===== config.mk =====
export PLATFORM = asap7
export DESIGN_NAME = weight_row_loader_flat
export DESIGN_NICKNAME = d
export VERILOG_FILES = /design/src/rtl/weight_row_loader_if.sv /design/src/rtl/weight_row_loader.sv /design/src/flat_wrapper.sv
export SDC_FILE = /design/constraint.sdc
export NUM_CORES = 1
export LEC_CHECK = 0
export BUFFER_PORTS_ARGS = -buffer_cell BUFx2_ASAP7_75t_R
export CORE_ASPECT_RATIO = 0.8
export CORE_MARGIN = 1.2
export CORE_UTILIZATION = 50
export CORNER = TC
export CTS_BUF_LIST = BUFx8_ASAP7_75t_R BUFx16f_ASAP7_75t_R
export DETAILED_ROUTE_END_ITERATION = 10
export PLACE_DENSITY = 0.74
export RECOVER_POWER = 100
export SETUP_SLACK_MARGIN = 20.0
export SLEW_MARGIN = 20
export SYNTH_ARGS = -nofsm -noshare
export SYNTH_HDL_FRONTEND = slang
export SYNTH_SLANG_ARGS = --single-unit

===== constraint.sdc =====
# times in ps, capacitances in fF
create_clock -name CLK -period 640 [get_ports CLK]
set_clock_uncertainty 20 [all_clocks]
set_input_delay 32 -clock CLK [delete_from_list [all_inputs] [get_ports CLK]]
set_output_delay 32 -clock CLK [all_outputs]
set_load 1 [all_outputs]

===== src/rtl/weight_row_loader_if.sv =====
// Memory read port and PE weight row write port of the weight row loader.
// master: the loader; slave: the memory / PE array side.
interface weight_row_loader_if #(
    parameter int unsigned ADDR_WIDTH = 32,
    parameter int unsigned DATA_WIDTH = 32,
    parameter int unsigned ROW_WIDTH  = 40
);
    logic                  mem_rd_req;
    logic [ADDR_WIDTH-1:0] mem_rd_addr;
    logic                  mem_rd_gnt;
    logic                  mem_rd_valid;
    logic [DATA_WIDTH-1:0] mem_rd_data;
    logic                  row_wr_en;
    logic [2:0]            row_wr_idx;
    logic [ROW_WIDTH-1:0]  row_wr_data;

    modport master (
        output mem_rd_req, mem_rd_addr, row_wr_en, row_wr_idx, row_wr_data,
        input  mem_rd_gnt, mem_rd_valid, mem_rd_data
    );

    modport slave (
        input  mem_rd_req, mem_rd_addr, row_wr_en, row_wr_idx, row_wr_data,
        output mem_rd_gnt, mem_rd_valid, mem_rd_data
    );
endinterface


===== src/rtl/weight_row_loader.sv =====
// Fetches one R x S int8 filter over a word-read handshake and writes it row by row into the
// PE weight row registers. Define WEIGHT_LOADER_PERF_EN to build the busy-cycle counter.
module weight_row_loader #(
    parameter int unsigned DATA_WIDTH = 32,
    parameter int unsigned ADDR_WIDTH = 32,
    parameter int unsigned PE_ROWS    = 5,
    parameter int unsigned PE_COLS    = 5,
    parameter int unsigned W_BITS     = 8
) (
    input  logic                  CLK,
    input  logic                  RESETN,
    input  logic                  start,
    input  logic [3:0]            param_R,
    input  logic [3:0]            param_S,
    input  logic [ADDR_WIDTH-1:0] weight_base_addr,
    weight_row_loader_if.master   bus,
    output logic                  busy,
    output logic                  done,
    output logic                  err,
    output logic [15:0]           perf_cycles
);

    localparam int unsigned WordBytes = DATA_WIDTH / W_BITS;
    // Worst case residue is S-1 bytes plus one freshly read word.
    localparam int unsigned BufBytes  = PE_COLS - 1 + WordBytes;
    localparam int unsigned BufW      = BufBytes * W_BITS;
    localparam int unsigned RowW      = PE_COLS * W_BITS;

    typedef enum logic [2:0] {StIdle, StReq, StWait, StUnpack, StDone} state_e;

    state_e                state_q, state_d;
    logic [3:0]            r_q, r_d;
    logic [3:0]            s_q, s_d;
    logic [ADDR_WIDTH-1:0] base_q, base_d;
    logic [3:0]            word_cnt_q, word_cnt_d;
    logic [3:0]            byte_cnt_q, byte_cnt_d;
    logic [3:0]            row_cnt_q, row_cnt_d;
    logic [BufW-1:0]       buf_q, buf_d;
    logic                  req_q, req_d;
    logic [ADDR_WIDTH-1:0] addr_q, addr_d;
    logic                  wr_en_q, wr_en_d;
    logic [2:0]            wr_idx_q, wr_idx_d;
    logic [RowW-1:0]       wr_data_q, wr_data_d;
    logic                  busy_q, busy_d;
    logic                  done_q, done_d;
    logic                  err_q, err_d;

    logic                  start_ok;
    logic [BufW-1:0]       view_buf;
    logic [3:0]            view_cnt;
    logic [BufW-1:0]       shifted_buf;
    logic [RowW-1:0]       row_data;
    logic                  can_emit;

    assign start_ok = (param_R != 4'd0) && (param_R <= 4'(PE_ROWS)) &&
                      (param_S != 4'd0) && (param_S <= 4'(PE_COLS));

    // In WAIT the arriving word is merged so the first row leaves on the same edge.
    always_comb begin
        view_buf = buf_q;
        view_cnt = byte_cnt_q;
        if (state_q == StWait) begin
            view_buf = buf_q | (BufW'(bus.mem_rd_data) << {byte_cnt_q, 3'b000});
            view_cnt = byte_cnt_q + 4'(WordBytes);
        end
        shifted_buf = view_buf >> {s_q, 3'b000};
        row_data    = '0;
        for (int unsigned c = 0; c < PE_COLS; c++) begin
            if (4'(c) < s_q) begin
                row_data[c*W_BITS +: W_BITS] = view_buf[c*W_BITS +: W_BITS];
            end
        end
        can_emit = (view_cnt >= s_q) && (row_cnt_q < r_q);
    end

    always_comb begin
        state_d    = state_q;
        r_d        = r_q;
        s_d        = s_q;
        base_d     = base_q;
        word_cnt_d = word_cnt_q;
        byte_cnt_d = byte_cnt_q;
        row_cnt_d  = row_cnt_q;
        buf_d      = buf_q;
        req_d      = req_q;
        addr_d     = addr_q;
        wr_en_d    = 1'b0;
        wr_idx_d   = wr_idx_q;
        wr_data_d  = wr_data_q;
        done_d     = 1'b0;
        err_d      = 1'b0;

        unique case (state_q)
            StIdle: begin
                if (start) begin
                    if (start_ok) begin
                        r_d        = param_R;
                        s_d        = param_S;
                        base_d     = weight_base_addr;
                        word_cnt_d = '0;
                        byte_cnt_d = '0;
                        row_cnt_d  = '0;
                        buf_d      = '0;
                        req_d      = 1'b1;
                        addr_d     = weight_base_addr;
                        state_d    = StReq;
                    end else begin
                        err_d = 1'b1;
                    end
                end
            end
            StReq: begin
                if (bus.mem_rd_gnt) begin
                    req_d      = 1'b0;
                    word_cnt_d = word_cnt_q + 4'd1;
                    state_d    = StWait;
                end
            end
            StWait: begin
                if (bus.mem_rd_valid) begin
                    buf_d      = view_buf;
                    byte_cnt_d = view_cnt;
                    state_d    = StUnpack;
                    if (can_emit) begin
                        wr_en_d    = 1'b1;
                        wr_idx_d   = row_cnt_q[2:0];
                        wr_data_d  = row_data;
                        buf_d      = shifted_buf;
                        byte_cnt_d = view_cnt - s_q;
                        row_cnt_d  = row_cnt_q + 4'd1;
                    end
                end
            end
            StUnpack: begin
                if (can_emit) begin
                    wr_en_d    = 1'b1;
                    wr_idx_d   = row_cnt_q[2:0];
                    wr_data_d  = row_data;
                    buf_d      = shifted_buf;
                    byte_cnt_d = view_cnt - s_q;
                    row_cnt_d  = row_cnt_q + 4'd1;
                end else if (row_cnt_q == r_q) begin
                    done_d  = 1'b1;
                    state_d = StDone;
                end else begin
                    req_d   = 1'b1;
                    addr_d  = base_q + ADDR_WIDTH'({word_cnt_q, 2'b00});
                    state_d = StReq;
                end
            end
            StDone: begin
                state_d = StIdle;
            end
            default: begin
                state_d = StIdle;
            end
        endcase

        busy_d = (state_d != StIdle);
    end

    always_ff @(posedge CLK) begin
        if (!RESETN) begin
            state_q    <= StIdle;
            r_q        <= '0;
            s_q        <= '0;
            base_q     <= '0;
            word_cnt_q <= '0;
            byte_cnt_q <= '0;
            row_cnt_q  <= '0;
            buf_q      <= '0;
            req_q      <= 1'b0;
            addr_q     <= '0;
            wr_en_q    <= 1'b0;
            wr_idx_q   <= '0;
            wr_data_q  <= '0;
            busy_q     <= 1'b0;
            done_q     <= 1'b0;
            err_q      <= 1'b0;
        end else begin
            state_q    <= state_d;
            r_q        <= r_d;
            s_q        <= s_d;
            base_q     <= base_d;
            word_cnt_q <= word_cnt_d;
            byte_cnt_q <= byte_cnt_d;
            row_cnt_q  <= row_cnt_d;
            buf_q      <= buf_d;
            req_q      <= req_d;
            addr_q     <= addr_d;
            wr_en_q    <= wr_en_d;
            wr_idx_q   <= wr_idx_d;
            wr_data_q  <= wr_data_d;
            busy_q     <= busy_d;
            done_q     <= done_d;
            err_q      <= err_d;
        end
    end

    assign bus.mem_rd_req  = req_q;
    assign bus.mem_rd_addr = addr_q;
    assign bus.row_wr_en   = wr_en_q;
    assign bus.row_wr_idx  = wr_idx_q;
    assign bus.row_wr_data = wr_data_q;
    assign busy            = busy_q;
    assign done            = done_q;
    assign err             = err_q;

`ifdef WEIGHT_LOADER_PERF_EN
    logic [15:0] perf_q, perf_d;

    always_comb begin
        perf_d = perf_q;
        if ((state_q == StIdle) && start && start_ok) begin
            perf_d = '0;
        end else if (busy_q && (perf_q != 16'hFFFF)) begin
            perf_d = perf_q + 16'd1;
        end
    end

    always_ff @(posedge CLK) begin
        if (!RESETN) begin
            perf_q <= '0;
        end else begin
            perf_q <= perf_d;
        end
    end

    assign perf_cycles = perf_q;
`else
    assign perf_cycles = '0;
`endif

endmodule

===== src/flat_wrapper.sv =====
// flat-port wrapper written by rule: the top's interface ports become plain ports
module weight_row_loader_flat 
#(
    parameter int unsigned DATA_WIDTH = 32,
    parameter int unsigned ADDR_WIDTH = 32,
    parameter int unsigned PE_ROWS    = 5,
    parameter int unsigned PE_COLS    = 5,
    parameter int unsigned W_BITS     = 8
)
  (CLK, RESETN, start, param_R, param_S, weight_base_addr, busy, done, err, perf_cycles, bus_mem_rd_req, bus_mem_rd_addr, bus_row_wr_en, bus_row_wr_idx, bus_row_wr_data, bus_mem_rd_gnt, bus_mem_rd_valid, bus_mem_rd_data);
  weight_row_loader_if #(.ADDR_WIDTH(ADDR_WIDTH), .DATA_WIDTH(DATA_WIDTH)) bus_i ();
  input  logic CLK;
  input  logic RESETN;
  input  logic start;
  input  logic [3:0] param_R;
  input  logic [3:0] param_S;
  input  logic [ADDR_WIDTH-1:0] weight_base_addr;
  output logic busy;
  output logic done;
  output logic err;
  output logic [15:0] perf_cycles;
  output wire logic [$bits(bus_i.mem_rd_req)-1:0] bus_mem_rd_req;
  output wire logic [$bits(bus_i.mem_rd_addr)-1:0] bus_mem_rd_addr;
  output wire logic [$bits(bus_i.row_wr_en)-1:0] bus_row_wr_en;
  output wire logic [$bits(bus_i.row_wr_idx)-1:0] bus_row_wr_idx;
  output wire logic [$bits(bus_i.row_wr_data)-1:0] bus_row_wr_data;
  input wire logic [$bits(bus_i.mem_rd_gnt)-1:0] bus_mem_rd_gnt;
  input wire logic [$bits(bus_i.mem_rd_valid)-1:0] bus_mem_rd_valid;
  input wire logic [$bits(bus_i.mem_rd_data)-1:0] bus_mem_rd_data;
  assign bus_mem_rd_req = bus_i.mem_rd_req;
  assign bus_mem_rd_addr = bus_i.mem_rd_addr;
  assign bus_row_wr_en = bus_i.row_wr_en;
  assign bus_row_wr_idx = bus_i.row_wr_idx;
  assign bus_row_wr_data = bus_i.row_wr_data;
  assign bus_i.mem_rd_gnt = bus_mem_rd_gnt;
  assign bus_i.mem_rd_valid = bus_mem_rd_valid;
  assign bus_i.mem_rd_data = bus_mem_rd_data;
  weight_row_loader #(.DATA_WIDTH(DATA_WIDTH), .ADDR_WIDTH(ADDR_WIDTH), .PE_ROWS(PE_ROWS), .PE_COLS(PE_COLS), .W_BITS(W_BITS)) u_core (.CLK(CLK), .RESETN(RESETN), .start(start), .param_R(param_R), .param_S(param_S), .weight_base_addr(weight_base_addr), .bus(bus_i), .busy(busy), .done(done), .err(err), .perf_cycles(perf_cycles));
endmodule

===== asap7_excerpts/config.mk =====
# Some lines of asap7/config.mk
# The design's config.mk overrides what is set with ?=.
export DONT_USE_CELLS          = *x1p*_ASAP7* *xp*_ASAP7*
export DONT_USE_CELLS          += SDF* ICG*
export MIN_ROUTING_LAYER       ?= M2
export MIN_CLK_ROUTING_LAYER   ?= M4
export MAX_ROUTING_LAYER       ?= M7

===== asap7_excerpts/tech.lef =====
# Some lines of asap7/lef/asap7_tech_1x_201209.lef
LAYER M2
  TYPE ROUTING ;
  DIRECTION HORIZONTAL ;
  WIDTH 0.018 ;
  PITCH 0.045 0.036 ;
END M2
LAYER M3
  TYPE ROUTING ;
  DIRECTION VERTICAL ;
  PITCH 0.036 ;
  WIDTH 0.018 ;
END M3
LAYER M4
  TYPE ROUTING ;
  DIRECTION HORIZONTAL ;
  PITCH 0.048 ;
  WIDTH 0.024 ;
END M4
LAYER M5
  TYPE ROUTING ;
  DIRECTION VERTICAL ;
  PITCH 0.048 ;
  WIDTH 0.024 ;
END M5
LAYER M6
  TYPE ROUTING ;
  DIRECTION HORIZONTAL ;
  PITCH 0.064 ;
  WIDTH 0.032 ;
END M6
LAYER M7
  TYPE ROUTING ;
  DIRECTION VERTICAL ;
  PITCH 0.064 ;
  WIDTH 0.032 ;
  TYPE ROUTING ;
  DIRECTION VERTICAL ;
END M7
# Some lines of asap7/lef/asap7sc7p5t_28_R_1x_220121a.lef
SITE asap7sc7p5t
  CLASS CORE ;
  SIZE 0.054 BY 0.270 ;
END asap7sc7p5t

===== asap7_excerpts/setRC.tcl =====
# Some lines of asap7/setRC.tcl
# Resistance in kohm and capacitance in fF, per um of wire. Final timing uses extracted values instead.
set_layer_rc -layer M2 -resistance 4.62311E-02 -capacitance 1.84542E-01
set_layer_rc -layer M3 -resistance 3.63251E-02 -capacitance 1.53955E-01
set_layer_rc -layer M4 -resistance 2.03083E-02 -capacitance 1.89434E-01
set_layer_rc -layer M5 -resistance 1.93005E-02 -capacitance 1.71593E-01
set_layer_rc -layer M6 -resistance 1.18619E-02 -capacitance 1.76146E-01
set_layer_rc -layer M7 -resistance 1.25311E-02 -capacitance 1.47030E-01
set_wire_rc -signal -resistance 3.23151E-02 -capacitance 1.73323E-01
set_wire_rc -clock -resistance 5.13971E-02 -capacitance 1.44549E-01

===== asap7_excerpts/cells.lib =====
/* Parts of the Liberty data used for synthesis and timing (excerpt, values as in the source). It
   holds, for a selection of cell families, the type with the most instances after synthesis. Some
   cells of the worst setup path after synthesis are included. Some of that path's arcs have their
   delay table, in full. All files have the units and conditions of the first. Everything else is
   left out. */
/* asap7/lib/NLDM/asap7sc7p5t_INVBUF_RVT_TT_nldm_220122.lib.gz */
library (asap7sc7p5t_INVBUF_RVT_TT_nldm_211120) {
  delay_model : table_lookup;
  capacitive_load_unit (1,ff);
  leakage_power_unit : "1pW";
  time_unit : "1ps";
  voltage_unit : "1V";
  input_threshold_pct_fall : 50;
  input_threshold_pct_rise : 50;
  nom_temperature : 25;
  nom_voltage : 0.7;
  output_threshold_pct_fall : 50;
  output_threshold_pct_rise : 50;
  slew_lower_threshold_pct_fall : 10;
  slew_lower_threshold_pct_rise : 10;
  slew_upper_threshold_pct_fall : 90;
  slew_upper_threshold_pct_rise : 90;
  operating_conditions (PVT_0P7V_25C) {
    process : 1;
    temperature : 25;
    voltage : 0.7;
  }
  lu_table_template (delay_template_7x7_x1) {
    variable_1 : input_net_transition;
    variable_2 : total_output_net_capacitance;
  }
  cell (BUFx2_ASAP7_75t_R) {
    area : 0.0729;
    pin (Y) {
      direction : output;
      function : "A";
      max_capacitance : 92.16;
      timing () {
        related_pin : "A";
        timing_sense : positive_unate;
        timing_type : combinational;
        cell_rise (delay_template_7x7_x1) {
          index_1 ("5, 10, 20, 40, 80, 160, 320");
          index_2 ("1.44, 2.88, 5.76, 11.52, 23.04, 46.08, 92.16");
          values ( \
            "17.1391, 20.4947, 26.5415, 38.1179, 60.9729, 106.576, 197.685", \
            "18.9382, 22.2233, 28.3809, 39.8884, 62.7182, 108.327, 199.436", \
            "22.2077, 25.515, 31.5351, 43.0399, 65.9169, 111.526, 202.637", \
            "27.6291, 31.04, 37.1229, 48.6769, 71.4952, 117.088, 208.215", \
            "34.9755, 38.488, 44.615, 56.2311, 79.1033, 124.755, 215.846", \
            "44.65, 48.4698, 54.6971, 66.3408, 89.2373, 135.164, 226.117", \
            "56.8816, 61.3067, 67.9985, 79.7046, 102.412, 148.057, 239.265" \
          );
        }
      }
    }
    pin (A) {
      direction : input;
      capacitance : 0.534279;
      rise_capacitance : 0.534279;
      fall_capacitance : 0.53423;
    }
  }
  cell (INVx1_ASAP7_75t_R) {
    area : 0.04374;
    leakage_power () {
      value : 51.1588;
    }
    pin (Y) {
      direction : output;
      function : "!A";
      max_capacitance : 46.08;
    }
    pin (A) {
      direction : input;
      capacitance : 0.619928;
      rise_capacitance : 0.619928;
      fall_capacitance : 0.619647;
    }
  }
}
/* asap7/lib/NLDM/asap7sc7p5t_OA_RVT_TT_nldm_211120.lib.gz */
library (asap7sc7p5t_OA_RVT_TT_nldm_211120) {
  cell (OA211x2_ASAP7_75t_R) {
    area : 0.11664;
    leakage_power () {
      value : 158.446;
    }
    pin (Y) {
      direction : output;
      function : "(A1 * B * C) + (A2 * B * C)";
      max_capacitance : 92.16;
    }
    pin (A1) {
      direction : input;
      capacitance : 0.488092;
      rise_capacitance : 0.483123;
      fall_capacitance : 0.488092;
    }
    pin (A2) {
      direction : input;
      capacitance : 0.516908;
      rise_capacitance : 0.516651;
      fall_capacitance : 0.516908;
    }
    pin (B) {
      direction : input;
      capacitance : 0.393812;
      rise_capacitance : 0.393812;
      fall_capacitance : 0.387549;
    }
    pin (C) {
      direction : input;
      capacitance : 0.404454;
      rise_capacitance : 0.404454;
      fall_capacitance : 0.395856;
    }
  }
}
/* asap7/lib/NLDM/asap7sc7p5t_SEQ_RVT_TT_nldm_220123.lib */
library (asap7sc7p5t_SEQ_RVT_TT_nldm_220123) {
  lu_table_template (delay_template_7x7) {
    variable_1 : input_net_transition;
    variable_2 : total_output_net_capacitance;
  }
  cell (DFFHQNx1_ASAP7_75t_R) {
    area : 0.2916;
    leakage_power () {
      value : 229.737;
    }
    pin (QN) {
      direction : output;
      function : "IQN";
      max_capacitance : 46.08;
      timing () {
        related_pin : "CLK";
        timing_sense : non_unate;
        timing_type : rising_edge;
        cell_rise (delay_template_7x7) {
          index_1 ("5, 10, 20, 40, 80, 160, 320");
          index_2 ("0.72, 1.44, 2.88, 5.76, 11.52, 23.04, 46.08");
          values ( \
            "46.8856, 51.7585, 59.6949, 73.0025, 96.6372, 142.289, 233.065", \
            "48.6113, 53.4897, 61.4278, 74.7336, 98.3684, 144.016, 234.801", \
            "51.8696, 56.7494, 64.6866, 77.9935, 101.628, 147.28, 238.056", \
            "57.2704, 62.1524, 70.0953, 83.3979, 107.046, 152.682, 243.462", \
            "64.7174, 69.5804, 77.5282, 90.8352, 114.478, 160.117, 250.894", \
            "74.8327, 79.7006, 87.6505, 100.964, 124.6, 170.263, 261.046", \
            "88.0252, 92.9301, 100.866, 114.184, 137.832, 183.475, 274.383" \
          );
        }
      }
    }
    pin (CLK) {
      direction : input;
      capacitance : 0.474736;
      rise_capacitance : 0.474467;
      fall_capacitance : 0.474736;
    }
    pin (D) {
      direction : input;
      capacitance : 0.558822;
      rise_capacitance : 0.558822;
      fall_capacitance : 0.555706;
    }
    ff (IQN,IQNN) {
      clocked_on : "CLK";
      next_state : "!D";
    }
  }
}
/* asap7/lib/NLDM/asap7sc7p5t_SIMPLE_RVT_TT_nldm_211120.lib.gz */
library (asap7sc7p5t_SIMPLE_RVT_TT_nldm_211120) {
  lu_table_template (delay_template_7x7_x1) {
    variable_1 : input_net_transition;
    variable_2 : total_output_net_capacitance;
  }
  cell (NAND2x1_ASAP7_75t_R) {
    area : 0.08748;
    leakage_power () {
      value : 91.2355;
    }
    pin (Y) {
      direction : output;
      function : "(!A) + (!B)";
      max_capacitance : 46.08;
    }
    pin (A) {
      direction : input;
      capacitance : 0.990183;
      rise_capacitance : 0.990183;
      fall_capacitance : 0.953971;
    }
    pin (B) {
      direction : input;
      capacitance : 0.990331;
      rise_capacitance : 0.988843;
      fall_capacitance : 0.990331;
    }
  }
  cell (NOR2x1_ASAP7_75t_R) {
    area : 0.08748;
    pin (Y) {
      direction : output;
      function : "(!A * !B)";
      max_capacitance : 46.08;
      timing () {
        related_pin : "B";
        timing_sense : negative_unate;
        timing_type : combinational;
        cell_rise (delay_template_7x7_x1) {
          index_1 ("5, 10, 20, 40, 80, 160, 320");
          index_2 ("0.72, 1.44, 2.88, 5.76, 11.52, 23.04, 46.08");
          values ( \
            "8.21993, 11.1629, 16.8677, 28.0452, 50.4656, 95.2178, 184.709", \
            "9.71345, 12.7294, 18.3724, 29.6078, 52.0548, 96.8005, 186.4", \
            "12.2779, 15.8252, 21.623, 32.8967, 55.2697, 99.886, 189.438", \
            "15.6756, 20.4139, 27.8606, 39.4473, 61.8779, 106.531, 195.971", \
            "19.9003, 26.358, 36.3008, 51.8688, 75.5422, 120.47, 208.914", \
            "25.2662, 33.8815, 47.4124, 68.0857, 99.8104, 147.629, 237.408", \
            "31.9081, 43.0836, 61.2083, 89.1961, 132.093, 195.567, 292.277" \
          );
        }
      }
    }
    pin (A) {
      direction : input;
      capacitance : 1.00136;
      rise_capacitance : 0.963743;
      fall_capacitance : 1.00136;
    }
    pin (B) {
      direction : input;
      capacitance : 1.01718;
      rise_capacitance : 1.01718;
      fall_capacitance : 1.01471;
    }
  }
}

The excerpt's cells in the synthesized netlist
{"cell_type": "DFFHQNx1", "count": 199, "area_um2": 58.028}
{"cell_type": "INVx1", "count": 180, "area_um2": 7.873}
{"cell_type": "NAND2x1", "count": 155, "area_um2": 13.559}
{"cell_type": "OA211x2", "count": 149, "area_um2": 17.379}
{"cell_type": "BUFx2", "count": 136, "area_um2": 9.914}
{"cell_type": "NOR2x1", "count": 26, "area_um2": 2.274}
{"cell_type": "other types (40)", "count": 763, "area_um2": 84.360}
{"cell_type": "all cells", "count": 1608, "area_um2": 193.389}

Cell delays on the worst setup path before layout
Ideal clock, no wire load.
{"block": "synth_path_start", "path_kind": "reg2reg", "launch_clk_at_ps": 0.0}
{"cell_type": "DFFHQNx1", "pins": "CLK->QN", "edges": "rise->rise", "in_slew_ps": 0.0, "fanout": 1, "load_cap_fF": 0.53, "cell_delay_ps": 43.9}
{"cell_type": "BUFx2", "pins": "A->Y", "edges": "rise->rise", "in_slew_ps": 16.1, "fanout": 8, "load_cap_fF": 5.67, "cell_delay_ps": 30.1}
{"cell_type": "INVx1", "pins": "A->Y", "edges": "rise->fall", "in_slew_ps": 28.6, "fanout": 7, "load_cap_fF": 5.13, "cell_delay_ps": 28.7}
{"cell_type": "BUFx2", "pins": "A->Y", "edges": "fall->fall", "in_slew_ps": 38.7, "fanout": 10, "load_cap_fF": 6.73, "cell_delay_ps": 39.9}
{"cell_type": "BUFx2", "pins": "A->Y", "edges": "fall->fall", "in_slew_ps": 27.3, "fanout": 10, "load_cap_fF": 6.33, "cell_delay_ps": 35.4}
{"cell_type": "BUFx2", "pins": "A->Y", "edges": "fall->fall", "in_slew_ps": 25.8, "fanout": 10, "load_cap_fF": 10.27, "cell_delay_ps": 41.6}
{"cell_type": "NAND2x1", "pins": "A->Y", "edges": "fall->rise", "in_slew_ps": 38.5, "fanout": 2, "load_cap_fF": 2.04, "cell_delay_ps": 27.6}
{"cell_type": "FAx1", "pins": "CI->CON", "edges": "rise->fall", "in_slew_ps": 30.6, "fanout": 1, "load_cap_fF": 1.49, "cell_delay_ps": 27.0}
{"cell_type": "FAx1", "pins": "CI->CON", "edges": "fall->rise", "in_slew_ps": 41.4, "fanout": 1, "load_cap_fF": 0.53, "cell_delay_ps": 28.2}
{"cell_type": "BUFx2", "pins": "A->Y", "edges": "rise->rise", "in_slew_ps": 38.7, "fanout": 5, "load_cap_fF": 4.95, "cell_delay_ps": 35.1}
{"cell_type": "NAND2x1", "pins": "B->Y", "edges": "rise->fall", "in_slew_ps": 26.0, "fanout": 1, "load_cap_fF": 0.51, "cell_delay_ps": 10.1}
{"cell_type": "OR5x1", "pins": "E->Y", "edges": "fall->fall", "in_slew_ps": 11.3, "fanout": 2, "load_cap_fF": 0.95, "cell_delay_ps": 48.2}
{"cell_type": "OA211x2", "pins": "B->Y", "edges": "fall->fall", "in_slew_ps": 18.0, "fanout": 2, "load_cap_fF": 1.60, "cell_delay_ps": 39.9}
{"cell_type": "AO221x1", "pins": "B2->Y", "edges": "fall->fall", "in_slew_ps": 16.1, "fanout": 4, "load_cap_fF": 3.10, "cell_delay_ps": 40.8}
{"cell_type": "NOR2x1", "pins": "B->Y", "edges": "fall->rise", "in_slew_ps": 27.7, "fanout": 10, "load_cap_fF": 4.94, "cell_delay_ps": 32.2}
{"cell_type": "AND2x2", "pins": "B->Y", "edges": "rise->rise", "in_slew_ps": 48.6, "fanout": 4, "load_cap_fF": 2.09, "cell_delay_ps": 32.3}
{"cell_type": "BUFx2", "pins": "A->Y", "edges": "rise->rise", "in_slew_ps": 15.6, "fanout": 10, "load_cap_fF": 5.36, "cell_delay_ps": 29.3}
{"cell_type": "AO221x1", "pins": "B1->Y", "edges": "rise->rise", "in_slew_ps": 27.3, "fanout": 1, "load_cap_fF": 0.39, "cell_delay_ps": 28.0}
{"cell_type": "OA211x2", "pins": "B->Y", "edges": "rise->rise", "in_slew_ps": 11.0, "fanout": 1, "load_cap_fF": 0.56, "cell_delay_ps": 25.9}
{"block": "synth_capture", "arrival_ps": 624.2, "t_required_ps": 599.9, "slack_ps": -24.3}

==> impl_metrics.py <==
metrics = {
    "placed_design": {
        "place.gp.congestion": 0.6375,
        "dp_hpwl_mm": 3.893,
        "io_buffers": 156,
    },
    "die": {
        "die_w_um": 24.39,
        "ios": 173,
        "die_h_um": 19.99,
        "start_util": 0.5105,
        "dieArea_um2": 487.5,
        "coreArea_um2": 378.8,
        "row_count": 64,
    },
    "clock_tree": {
        "htree_levels": 4,
        "clkSinkCount": 199,
        "clockRootBuffer": "BUFx8",
        "cts_buffers": 17,
        "clock_latency_ps": 84,
        "clkTransAtPathRegs_ps": 15,
        "clk_path_buf_depth": 2,
        "cts_tree": "done",
    },
    "timing": {
        "tightest_slew_ps": 325.2,
        "timing.final.crit_share": 0.9519,
        "slew_violations": 33,
        "setup_viol": 0,
        "hold_viol": 0,
        "max_clock_freq_mhz": 1642,
        "rsz0062_at_grt": "no",
        "slew-limit-headroom": -0.01620,
        "final.min_clock_period_ps": 609.2,
        "fin_tns_setup_ps": 0,
    },
    "synth": {
        "synthAdderAreaFrac": 0.005956,
        "synth_cell_types": 46,
        "synthXorXnorAreaFrac": 0.02088,
        "yosys.area_share.simple": 0.2150,
        "synth_top_area_share": 0.3001,
        "synthTopCellsByArea": "DFFHQNx1 (30%), OA211x2 (9.0%), NAND2x1 (7.0%), AO221x1 (6.0%), AO21x1 (5.3%)",
        "async_flop_share": 0,
        "synth-compound-area-share": 0.3618,
        "syn_inst": 1608,
        "synth_comb_area_leader": "compound AO/OA/AOI/OAI gates",
        "ys.warnings.count": 1,
        "syn_area_um2": 193.4,
        "synth_seq_cells": 199,
        "ys_seq_area_frac": 0.3001,
        "syn_area_per_cell_um2": 0.1203,
        "synth_flop_cell": "DFFHQNx1",
        "yosys.area.top_type": "DFFHQNx1",
    },
    "drt": {
        "firstDrtPassIters": 5,
        "viasPerCell": 8.869,
        "via_count": 17270,
        "drc": 0,
        "routedWlPerCell_um": 2.898,
        "wirelength_mm": 5.642,
        "ant_nets": 0,
        "drt_iter0_drc": 609,
    },
    "power_and_ir_drop": {
        "p_leak_nw": 218.6,
        "p_per_area_nw_per_um2": 4326,
        "irDropWorstVdd_mv": 2.932,
    },
    "setup_path": {
        "cp_slowest_cell": "INVx1",
        "crit_type": "flip-flop to flip-flop",
        "cp_max_fo": 51,
        "end_kind": "flip-flop",
        "cp-start-kind": "flip-flop",
        "cp.arrival_ps": 662,
        "cp.required_ps": 693,
        "slowest_delay_ps": 115,
        "crit_chain": "BUFx2, INVx1, BUFx2, AOI211x1, OA31x2, NAND2x1, OA211x2, AO221x1, AO221x1, OA211x2",
    },
    "layout": {
        "post-route-util": 0.5786,
        "final_nets": 1886,
        "drive_gt1_frac": 0.4156,
        "synthToLayoutAreaGrowth_pct": 13.34,
        "n_antenna_cell": 0,
    },
    "run_status": {
        "status": "finished with violations",
        "violations": "max-slew violations",
    },
    "global_route": {
        "grt-ovfl-total": 0,
        "grt_max_degree": 77,
        "grt_pass1_vias": 14590,
        "grt_pass1_wl_mm": 8.263,
        "grt_usage": 0.1340,
    },
    "worst_hold_path": {
        "hp-class": "primary input to flip-flop",
    },
    "run": {
        "cap_violations": 0,
    },
}
==> sequential cells by signal, summed over array words and instances, names as in the netlist <==
signal	count
u_core.row_cnt_q	4
u_core.err	1
u_core.bus.mem_rd_req	1
u_core.r_q	4
u_core.word_cnt_q	4
u_core.bus.row_wr_data	40
u_core.bus.mem_rd_addr	32
u_core.state_q	3
u_core.byte_cnt_q	4
u_core.done	1
u_core.bus.row_wr_en	1
u_core.buf_q	64
u_core.busy	1
u_core.base_q	32
u_core.bus.row_wr_idx	3
u_core.s_q	4
==> cell usage after synthesis (28+ instances only) <==
library cell	n
AND2x2	90
AND3x1	88
AO21x1	118
AO221x1	79
BUFx2	136
DFFHQNx1	199
INVx1	180
NAND2x1	155
OA211x2	149
OA21x2	100
OAI21x1	28
OR3x1	32
==> through the flow <==
| step | worst slack, ps | hold WS, ps | std cells | area (µm²) | power [mW] |
|---|---|---|---|---|---|
| floorplan | 22.93 | 31.40 | 1623 | 194.2 | 0.5260 |
| global placement | 24.46 | 38.24 | 1791 | 201.1 | 0.5539 |
| detailed placement | 15.47 | 38.12 | 1791 | 201.1 | 0.5550 |
| CTS | 25.31 | 0.1178 | 1941 | 218.9 | 0.9444 |
| global route | 17.68 | 0.2148 | 1947 | 219.2 | 0.9656 |
| finish | 30.81 | 6.057 | 1947 | 219.2 | 0.9483 |
==> report_power, final <==
part	leakage, nW	total [mW]	internal [mW]	switching (mW)
logic	163	0.165	0.0772	0.0876
registers	43.9	0.395	0.387	0.00835
clock network	11.3	0.388	0.213	0.176
total	219	0.948	0.676	0.272
==> metal layers <==
layer,share of wire,up-vias,routed length [µm],track usage
M4,0.19,249,1074,0.07000
M1,-,6146,-,-
M3,0.42,1854,2390,0.2273
M6,0.00071,0,4,0
M2,0.35,9012,1950,0.3294
M5,0.039,6,222,0.03564
M7,0,-,0,0
==> final cells by class <==
| class | count | area [µm²] |
|---|---|---|
| tap | 128 | 3.732 |
| clock inverter | 13 | 3.164 |
| multi-input combinational | 1086 | 116.9 |
| tie | 16 | 0.6998 |
| sequential | 199 | 58.06 |
| timing repair buffer | 305 | 22.74 |
| clock buffer | 19 | 5.949 |
| inverter | 181 | 7.946 |
| fill | 1938 | 159.7 |
==> critical path: cells and delay by family (launching register included) <==
family                 cells  cell delay (ps)
AO/OA/AOI/OAI              6              209
buffers and inverters      3              264
AND/OR/NAND/NOR            1               18
flip-flops                 1               58
==> layout by cell type, fill, tap and decap left out, types with 4 or more instances in the layout <==
cell type / n
OA211x2: 149
AOI22x1: 8
DFFHQNx1: 197
OA31x2: 8
XOR2x2: 6
CKINVDCx6p67: 4
AOI211x1: 20
OAI22x1: 4
AND4x1: 8
AND5x1: 4
AO21x1: 119
INVx1: 180
OR3x1: 32
XNOR2x2: 17
NOR2x1: 25
OAI21x1: 29
OA21x2: 100
NAND2x1: 155
CKINVDCx5p33: 4
AO22x1: 24
AND3x1: 88
AND2x2: 90
AO32x1: 26
BUFx16f: 18
NOR3x1: 4
OR4x1: 24
AO221x1: 79
OR5x1: 4
TIELOx1: 16
OA22x2: 9
AOI21x1: 8
OR2x2: 24
BUFx2: 284
BUFx3: 17
==> cell families after synthesis <==
group,Yosys count
fa+ha+maj,7
xor+xnor,25
compound gates,591
flops,199
buf+inv,323
other cells,1
simple gates,462
==> path summary, 6_finish.rpt <==
kind | slack, ps | startpoint | endpoint | cells after the start
worst min-delay path | 6 | param_S[2] | u_core.s_q[2] | 4
worst max-delay path | 31 | u_core.byte_cnt_q[0] | u_core.buf_q[17] | 10
worst max register to register | 31 | u_core.byte_cnt_q[0] | u_core.buf_q[17] | 10
worst min register to register | 39 | u_core.bus.mem_rd_addr[24] | u_core.bus.mem_rd_addr[24] | 1
==> repair_timing <==
action,CTS,global route
gates cloned,0,1
hold buffers,118,2
setup endpoints to repair,5,40
setup buffers,0,1
gates resized for setup,2,0
endpoints found under the hold margin,78,2
pin swaps,0,2
No activity file was read; power rests on OpenSTA's default activity.
